`config.mk`:
```
export PLATFORM = ihp-sg13g2
export DESIGN_NAME = packet_framer
export DESIGN_NICKNAME = d
export VERILOG_FILES = /design/src/rtl/packet_framer.sv
export SDC_FILE = /design/constraint.sdc
export NUM_CORES = 2
export LEC_CHECK = 0
export BUFFER_PORTS_ARGS = -buffer_cell sg13g2_buf_2
export CELL_PAD_IN_SITES_DETAIL_PLACEMENT = 1
export CELL_PAD_IN_SITES_GLOBAL_PLACEMENT = 1
export CORE_MARGIN = 20
export CORE_UTILIZATION = 50
export CTS_BUF_LIST = sg13g2_buf_2
export CTS_CLUSTER_SIZE = 6
export DETAILED_ROUTE_END_ITERATION = 8
export PLACE_DENSITY_LB_ADDON = 0.1
export REMOVE_ABC_BUFFERS = 1
export SYNTH_ARGS = -nofsm -noshare
export SYNTH_HDL_FRONTEND = slang
export SYNTH_SLANG_ARGS = --single-unit
```
`constraint.sdc`:
```
create_clock -name clk -period 4.25 [get_ports clk]
set_input_delay 0.6375 -clock clk [delete_from_list [all_inputs] [get_ports clk]]
set_output_delay 0.6375 -clock clk [all_outputs]
set_load 0.005 [all_outputs]
```
`src/rtl/packet_framer.sv`:
```
// Packet framer: payload + stream ID -> header, sequence and payload words. Optional FRAMER_SEQ_SKIP_EN adds injectSkip.
// Latency: header valid one cycle after input accept; one idle cycle after the last word.
// Backpressure: words hold while dataOut_ready=0; payloadIn_ready only in IDLE.
module packet_framer #(
    parameter int NUM_STREAMS       = 32,
    parameter int MAX_PAYLOAD_BYTES = 37
) (
    input  logic                           clk,
    input  logic                           reset_b,
    input  logic [0:MAX_PAYLOAD_BYTES*8-1] payloadIn,
    input  logic [5:0]                     payloadLen,
    input  logic [15:0]                    streamId,
    input  logic                           payloadIn_val,
    output logic                           payloadIn_ready,
    output logic                           lenError,
`ifdef FRAMER_SEQ_SKIP_EN
    input  logic                           injectSkip,
`endif
    output logic [31:0]                    dataOut,
    output logic                           dataOut_val,
    output logic                           dataOut_last,
    input  logic                           dataOut_ready
);

    localparam int WORDS_MAX = (MAX_PAYLOAD_BYTES + 3) / 4;
    localparam int PAD_W     = WORDS_MAX * 32;
    localparam int SID_W     = $clog2(NUM_STREAMS);

    typedef enum logic [1:0] {IDLE, HDR, SEQ, DATA} state_t;

    state_t                              state, state_nxt;
    logic [0:PAD_W-1]                    pay_q, pay_masked;
    logic [5:0]                          len_q, len_m1;
    logic [15:0]                         sid_q;
    logic [31:0]                         seq_q, cur_seq;
    logic [3:0]                          idx_q;
    logic                                len_err_q;
    logic [NUM_STREAMS-1:0][31:0]        next_seq;
    logic                                accept, len_ok, is_last, skip, out_xfer;

`ifdef FRAMER_SEQ_SKIP_EN
    assign skip = injectSkip;
`else
    assign skip = 1'b0;
`endif

    assign accept   = payloadIn_val & payloadIn_ready;
    assign out_xfer = dataOut_val & dataOut_ready;
    assign len_ok   = (payloadLen != 6'd0) && (payloadLen <= 6'(MAX_PAYLOAD_BYTES));
    assign cur_seq  = next_seq[streamId[SID_W-1:0]];
    assign len_m1   = len_q - 6'd1;
    assign is_last  = (idx_q == len_m1[5:2]);
    assign lenError = len_err_q;

    // Bytes beyond len are zeroed at capture so DATA words are a plain slice.
    always_comb begin
        pay_masked = '0;
        for (int k = 0; k < MAX_PAYLOAD_BYTES; k++) begin
            if (6'(k) < payloadLen)
                pay_masked[8*k +: 8] = payloadIn[8*k +: 8];
        end
    end

    always_ff @(posedge clk or negedge reset_b) begin
        if (!reset_b)
            state <= IDLE;
        else
            state <= state_nxt;
    end

    always_comb begin
        state_nxt       = state;
        payloadIn_ready = 1'b0;
        dataOut         = '0;
        dataOut_val     = 1'b0;
        dataOut_last    = 1'b0;
        case (state)
            IDLE: begin
                payloadIn_ready = reset_b;
                if (accept && len_ok)
                    state_nxt = HDR;
            end
            HDR: begin
                dataOut     = {16'(len_q) + 16'd8, sid_q};
                dataOut_val = 1'b1;
                if (out_xfer)
                    state_nxt = SEQ;
            end
            SEQ: begin
                dataOut     = seq_q;
                dataOut_val = 1'b1;
                if (out_xfer)
                    state_nxt = DATA;
            end
            DATA: begin
                dataOut      = pay_q[{idx_q, 5'b0} +: 32];
                dataOut_val  = 1'b1;
                dataOut_last = is_last;
                if (out_xfer && is_last)
                    state_nxt = IDLE;
            end
            default: state_nxt = IDLE;
        endcase
    end

    always_ff @(posedge clk or negedge reset_b) begin
        if (!reset_b) begin
            pay_q     <= '0;
            len_q     <= '0;
            sid_q     <= '0;
            seq_q     <= '0;
            idx_q     <= '0;
            len_err_q <= 1'b0;
            next_seq  <= {NUM_STREAMS{32'd1}};
        end else begin
            len_err_q <= accept & ~len_ok;
            if (accept && len_ok) begin
                pay_q    <= pay_masked;
                len_q    <= payloadLen;
                sid_q    <= streamId;
                seq_q    <= cur_seq + 32'(skip);
                next_seq[streamId[SID_W-1:0]] <= cur_seq + 32'd1 + 32'(skip);
            end
            if (state == SEQ && out_xfer)
                idx_q <= '0;
            else if (state == DATA && out_xfer && !is_last)
                idx_q <= idx_q + 4'd1;
        end
    end

endmodule

```
Word level (Yosys, flattened, before mapping)
Index checks and enable logic that the tools add are counted.
{ "classes": {"eq_ne": 8, "n_bitwise": 5, "n_reduce_logical": 13, "order_cmp": 40, "addsub": 4, "shift": 1, "mux": 53} }
{ "ops": {"columns": ["op", "n"], "rows": [
  ["bitwise mux 1024 bit", 1],
  ["variable part select 320 x 10 -> 321 bit", 1],
  ["2-to-1 mux 8 bit", 37],
  ["binary-select mux 32 bit (select 5 bit)", 1],
  ["demux 32 bit (select 5 bit)", 1],
  ["less-than comparator 5 x 6 -> 1 bit, first input constant", 16],
  ["case mux 32 bit (3 select lines)", 1],
  ["2-to-1 mux 32 bit", 2],
  ["less-than comparator 4 x 6 -> 1 bit, first input constant", 8],
  ["adder 32 x 1 -> 32 bit, second input constant", 1],
  ["less-than comparator 6 bit, first input constant", 5],
  ["less-than comparator 3 x 6 -> 1 bit, first input constant", 4],
  ["less-than comparator 1 x 6 -> 1 bit, first input constant", 2],
  ["less-than comparator 2 x 6 -> 1 bit, first input constant", 2],
  ["inverter 9 -> 10 bit", 1],
  ["2-to-1 mux 2 bit", 4],
  ["2-to-1 mux 4 bit", 2],
  ["!= test 2 bit, second input constant", 4],
  ["case mux 2 bit (4 select lines)", 1],
  ["adder 6 x 4 -> 7 bit, second input constant", 1],
  ["logical AND 1 bit", 7],
  ["less-or-equal comparator 6 bit, second input constant", 1],
  ["less-than comparator 5 x 6 -> 1 bit, second input constant", 1],
  ["nonzero test 6 bit", 1],
  ["other kinds (14)", 19]
]} }
{ "word_totals": {"output_inout_bits": 36, "reg_bits": 1381, "elab_cells": 163} }

Longest topological paths before layout
{ "depth": {"word_depth": 8, "ltp_mapped": 19} }

Worst setup path after synthesis
OpenSTA, ideal clock, no wires.
{ "synth_path": {"path_type": "input -> register", "from": "in streamId[0]", "to": "reg next_seq[1017] (netlist name)", "slack_ps": 1857, "arrival_ps": 2266, "n_path_buf": 10, "setup_time_ps": 126, "stages": 18, "path_cell_list": "buf_8 -> buf_16 -> nor4_2 -> buf_8 -> buf_16 -> nand2_1 -> nand4_1 -> nor4_1 -> buf_2 -> or3_1 -> buf_8 -> buf_16 -> or4_1 -> buf_8 -> buf_16 -> buf_8 -> o21ai_1 -> nand3_1"} }
{ "synth_via": {"elab_chain_cells": 5, "word_cells_on_any_way": 9} }
{ "synth_rtl": {"columns": ["element", "line_no", "rtl"], "rows": [
  ["start: declaration", "12", "input logic [15:0] streamId,"],
  ["branches (longest 4 deep; another with adder 32 x 1 -> 32 bit)", null, null],
  ["bitwise mux 1024 bit (*)", "122", "next_seq[streamId[SID_W-1:0]] <= cur_seq + 32'd1 + 32'(skip);"],
  ["end signal: assignment", "114", "next_seq <= {NUM_STREAMS{32'd1}};"],
  ["end signal: indexed assignment", "122", null],
  ["end: declaration", "38", "logic [NUM_STREAMS-1:0][31:0] next_seq;"]
]} }
Mark *: on every way between the ends. The select of a mux whose other input is x is not followed.
A chain may end at the register's enable or synchronous reset.

Final worst setup path
{ "layout_path": {"from": "reg idx_q[1]", "to": "out dataOut[0]"} }
{ "layout_via": {"elab_chain_cells": 3} }
{ "layout_rtl": {"columns": ["element", "line_no", "rtl"], "rows": [
  ["start: declaration", "36", "logic [3:0] idx_q;"],
  ["start signal: assignment", "127", "idx_q <= idx_q + 4'd1;"],
  ["inverter 9 -> 10 bit (implied by the code)", "96", "dataOut = pay_q[{idx_q, 5'b0} +: 32];"],
  ["variable part select 320 x 10 -> 321 bit", "96", null],
  ["case mux 32 bit (3 select lines)", "77", "case (state)"],
  ["end: declaration", "19", "output logic [31:0] dataOut,"]
]} }
Every way passes these cells.

==> results.py <==
metrics = {
    "status": {
        "status": "finished with violations",
        "violations": "max-fanout violations",
    },
    "min_path": {
        "hp-class": "input pin to register",
        "hold-path-cell-count": 3,
        "hold_end": "pay_q[4]",
        "min-delay-start": "payloadIn[4]",
    },
    "timing": {
        "finalCritPeriodShare": 0.908,
        "fin_setup_tns_ns": 0,
        "drv_fanout": 1,
        "setup_viol": 0,
        "hold_violations": 0,
        "whs_ns": 0.234,
        "fmax_mhz": 259,
        "period_needed_ns": 3.86,
        "slew_violations": 0,
        "rsz0062_at_grt": "false",
        "worst_pin_slew_ns": 1.25,
        "slew-limit-headroom": 0.501,
        "fin_skew_ns": 0.0768,
        "timing.final.ws_setup_ns": 0.392,
    },
    "final_layout": {
        "final_cell_mix": "buf_1, o21ai_1, dfrbpq_1, nand3_1, nand2_1",
        "fillerInstances": 20600,
        "nNetsFinal": 11300,
        "layout-drive-gt1-share": 0.106,
        "syn_to_final_growth_pct": 6.56,
        "stdcell_area_mm2": 0.162,
        "final_common_cell": "buf_1",
    },
    "global_route": {
        "grt_first_pass_wirelength_um": 689000,
        "antenna_found_initial": 3,
        "grt_usage": 0.173,
        "grt_max_degree": 17,
        "first_global_vias": 80600,
        "gr-total-overflow": 0,
    },
    "logic_synthesis": {
        "dominantRegCellSynth": "dfrbpq_1",
        "synth_top_area_frac": 0.446,
        "ys_seq_elements": 1381,
        "ys_warn_count": 1,
        "avgSynthCellArea_um2": 16.5,
        "yosys.area.top_type": "dfrbpq_1",
        "synth_seq_area_share": 0.446,
        "syn-cell-area_mm2": 0.152,
        "syn_inst": 9223,
        "synth_top_cells_by_area": "dfrbpq_1, o21ai_1, nand3_1, mux2_1, nand2_1",
        "synth_cell_types": 38,
    },
    "power_and_ir_drop": {
        "total_power_w": 0.0311,
        "peakVddDrop_v": 0.00690,
        "power_density_mw_per_mm2": 193,
        "cellLeakagePower_nw": 8520,
    },
    "detailed_routing": {
        "drtIter0Drc": 6857,
        "wl_um": 490000,
        "routed_via_density": 7.28,
        "wl_metal3_um": 221000,
        "route.metal4.wl_um": 36400,
        "wl_metal2_um": 230000,
        "wire_per_inst_um": 43.6,
        "drtPass1Iterations": 7,
        "drc_errors": 0,
        "route.vias.total": 81800,
        "ant_nets": 0,
    },
    "die": {
        "num_rows": 145,
        "pin_count": 358,
        "n_tap_cell": 0,
        "die_height_um": 591,
        "die_w_um": 591,
        "dieArea_mm2": 0.349,
        "initial_core_util": 0.503,
        "fp.coreArea_mm2": 0.302,
    },
    "critical_path": {
        "r2r-end": "next_seq[296]",
        "worstPathArrival_ns": 3.22,
        "crit_fanout": 8,
        "path_class": "register to output port",
        "worstPathRequired_ns": 3.61,
        "r2r_slack_ns": 0.96,
        "rr_worst_depth": 8,
        "start_kind": "register",
        "r2r_start": "state[0]",
        "end_kind": "output port",
    },
    "placement": {
        "place_hpwl_um": 364000,
        "post-place-ws_ns": 0.0532,
        "dpl_cell_area_mm2": 0.151,
        "place_congestion": 0.582,
        "numPortBuffers": 357,
    },
    "clocking": {
        "clockBufferDepth": 4,
        "h-tree-depth": 6,
        "cts_tree": "done",
        "numCtsBuffers": 428,
        "clkTransAtPathRegs_ns": 0.07,
        "cts.sinks": 1381,
        "clk_latency_ns": 0.98,
        "cts_root_buf": "buf_2",
    },
    "run": {
        "maxCapViolations": 0,
    },
}
-- final cells by class --
class                           instances  area (um^2)  share of cell area
Inverter                              329         1790              0.0111
Antenna cell                            2         10.9           0.0000673
Clock buffer                          465         4220              0.0261
Clock inverter                        193         1120             0.00693
Sequential cell                      1381        67700               0.418
Timing Repair Buffer                 2585        23900               0.148
Multi-Input combinational cell       6288        63000               0.390
-- power by group --
| group | internal (W) | total [W] | switching, W |
|---|---|---|---|
| registers | 0.0196 | 0.0201 | 0.000543 |
| logic | 0.00210 | 0.00497 | 0.00288 |
| clock network | 0.00229 | 0.00607 | 0.00377 |
| total | 0.0239 | 0.0311 | 0.00719 |
-- per-layer routing --
layer	track usage	vias up	part of all wire
Metal1	-	37200	-
Metal5	0.00185	-	0.0052
Metal3	0.283	3949	0.45
Metal2	0.402	40600	0.47
Metal4	0.0154	157	0.074
-- what timing repair did --
action / in CTS / in global routing
hold endpoints to repair: 319 / 5
setup buffers: 0 / 0
setup endpoints to repair: 0 / 9
gates resized for setup: 0 / 6
hold buffers: 314 / 4
-- state kept, by name, indices dropped and copies added (netlist names) --
name and cells:
idx_q 4, lenError 1, len_q 6, next_seq 1024
pay_q 296, seq_q 32, sid_q 16, state 2
-- cell families (layout without fill, tap and decap cells) --
group	count (synthesis)	after routing	share of synthesized area
AND/OR/NAND/NOR	3865	3865	0.222
AO/OA/AOI/OAI	1833	1833	0.114
buffers and inverters	1554	3572	0.139
flip-flops	1381	1381	0.446
multiplexers	575	575	0.0778
XOR/XNOR	15	15	0.00143
other	0	2	0
-- through the flow --
stage,instances,utilization
floorplan,7998,-
global placement,10300,0.501
detailed placement,10300,0.501
CTS,11200,0.536
global route,11200,0.536
finish,11200,0.536
-- worst max-delay path, stage by stage (launching register included) --
cell	delay, ns
dfrbpq_1	0.27
nor2_1	0.40
nor2b_1	0.45
buf_1	0.28
buf_4	0.19
a22oi_1	0.12
a21oi_1	0.19
a22oi_1	0.11
inv_1	0.13
buf_2	0.12
-- synthesized netlist by cell type, types with 4 or more instances --
cell and count:
a21o_1 9, a21oi_1 104, a221oi_1 40, a22oi_1 200, and2_1 114, and4_1 5, buf_1 369, buf_16 104
buf_2 283, buf_4 193, buf_8 276, dfrbpq_1 1381, inv_1 327, mux2_1 506, mux4_1 69, nand2_1 1031
nand2b_1 33, nand3_1 1226, nand3b_1 4, nand4_1 588, nor2_1 606, nor2b_1 14, nor2b_2 4, nor3_1 96
nor4_1 52, nor4_2 24, o21ai_1 1477, or2_1 40, or3_1 5, or4_1 14, xnor2_1 12
-- worst max-delay path by stage --
| stage | startpoint | cells past startpoint | slack [ns] | to |
|---|---|---|---|---|
| after floorplan | streamId[3] | 8 | -17.88 | next_seq[1005] |
| after global placement | streamId[2] | 13 | 0.14 | next_seq[951] |
| after detailed placement | streamId[2] | 19 | 0.05 | next_seq[702] |
| after CTS | idx_q[2] | 14 | 0.03 | dataOut[1] |
| after global routing | idx_q[1] | 9 | 0.02 | dataOut[0] |
| final | idx_q[1] | 9 | 0.39 | dataOut[0] |
No activity file was read; power rests on OpenSTA's default activity.
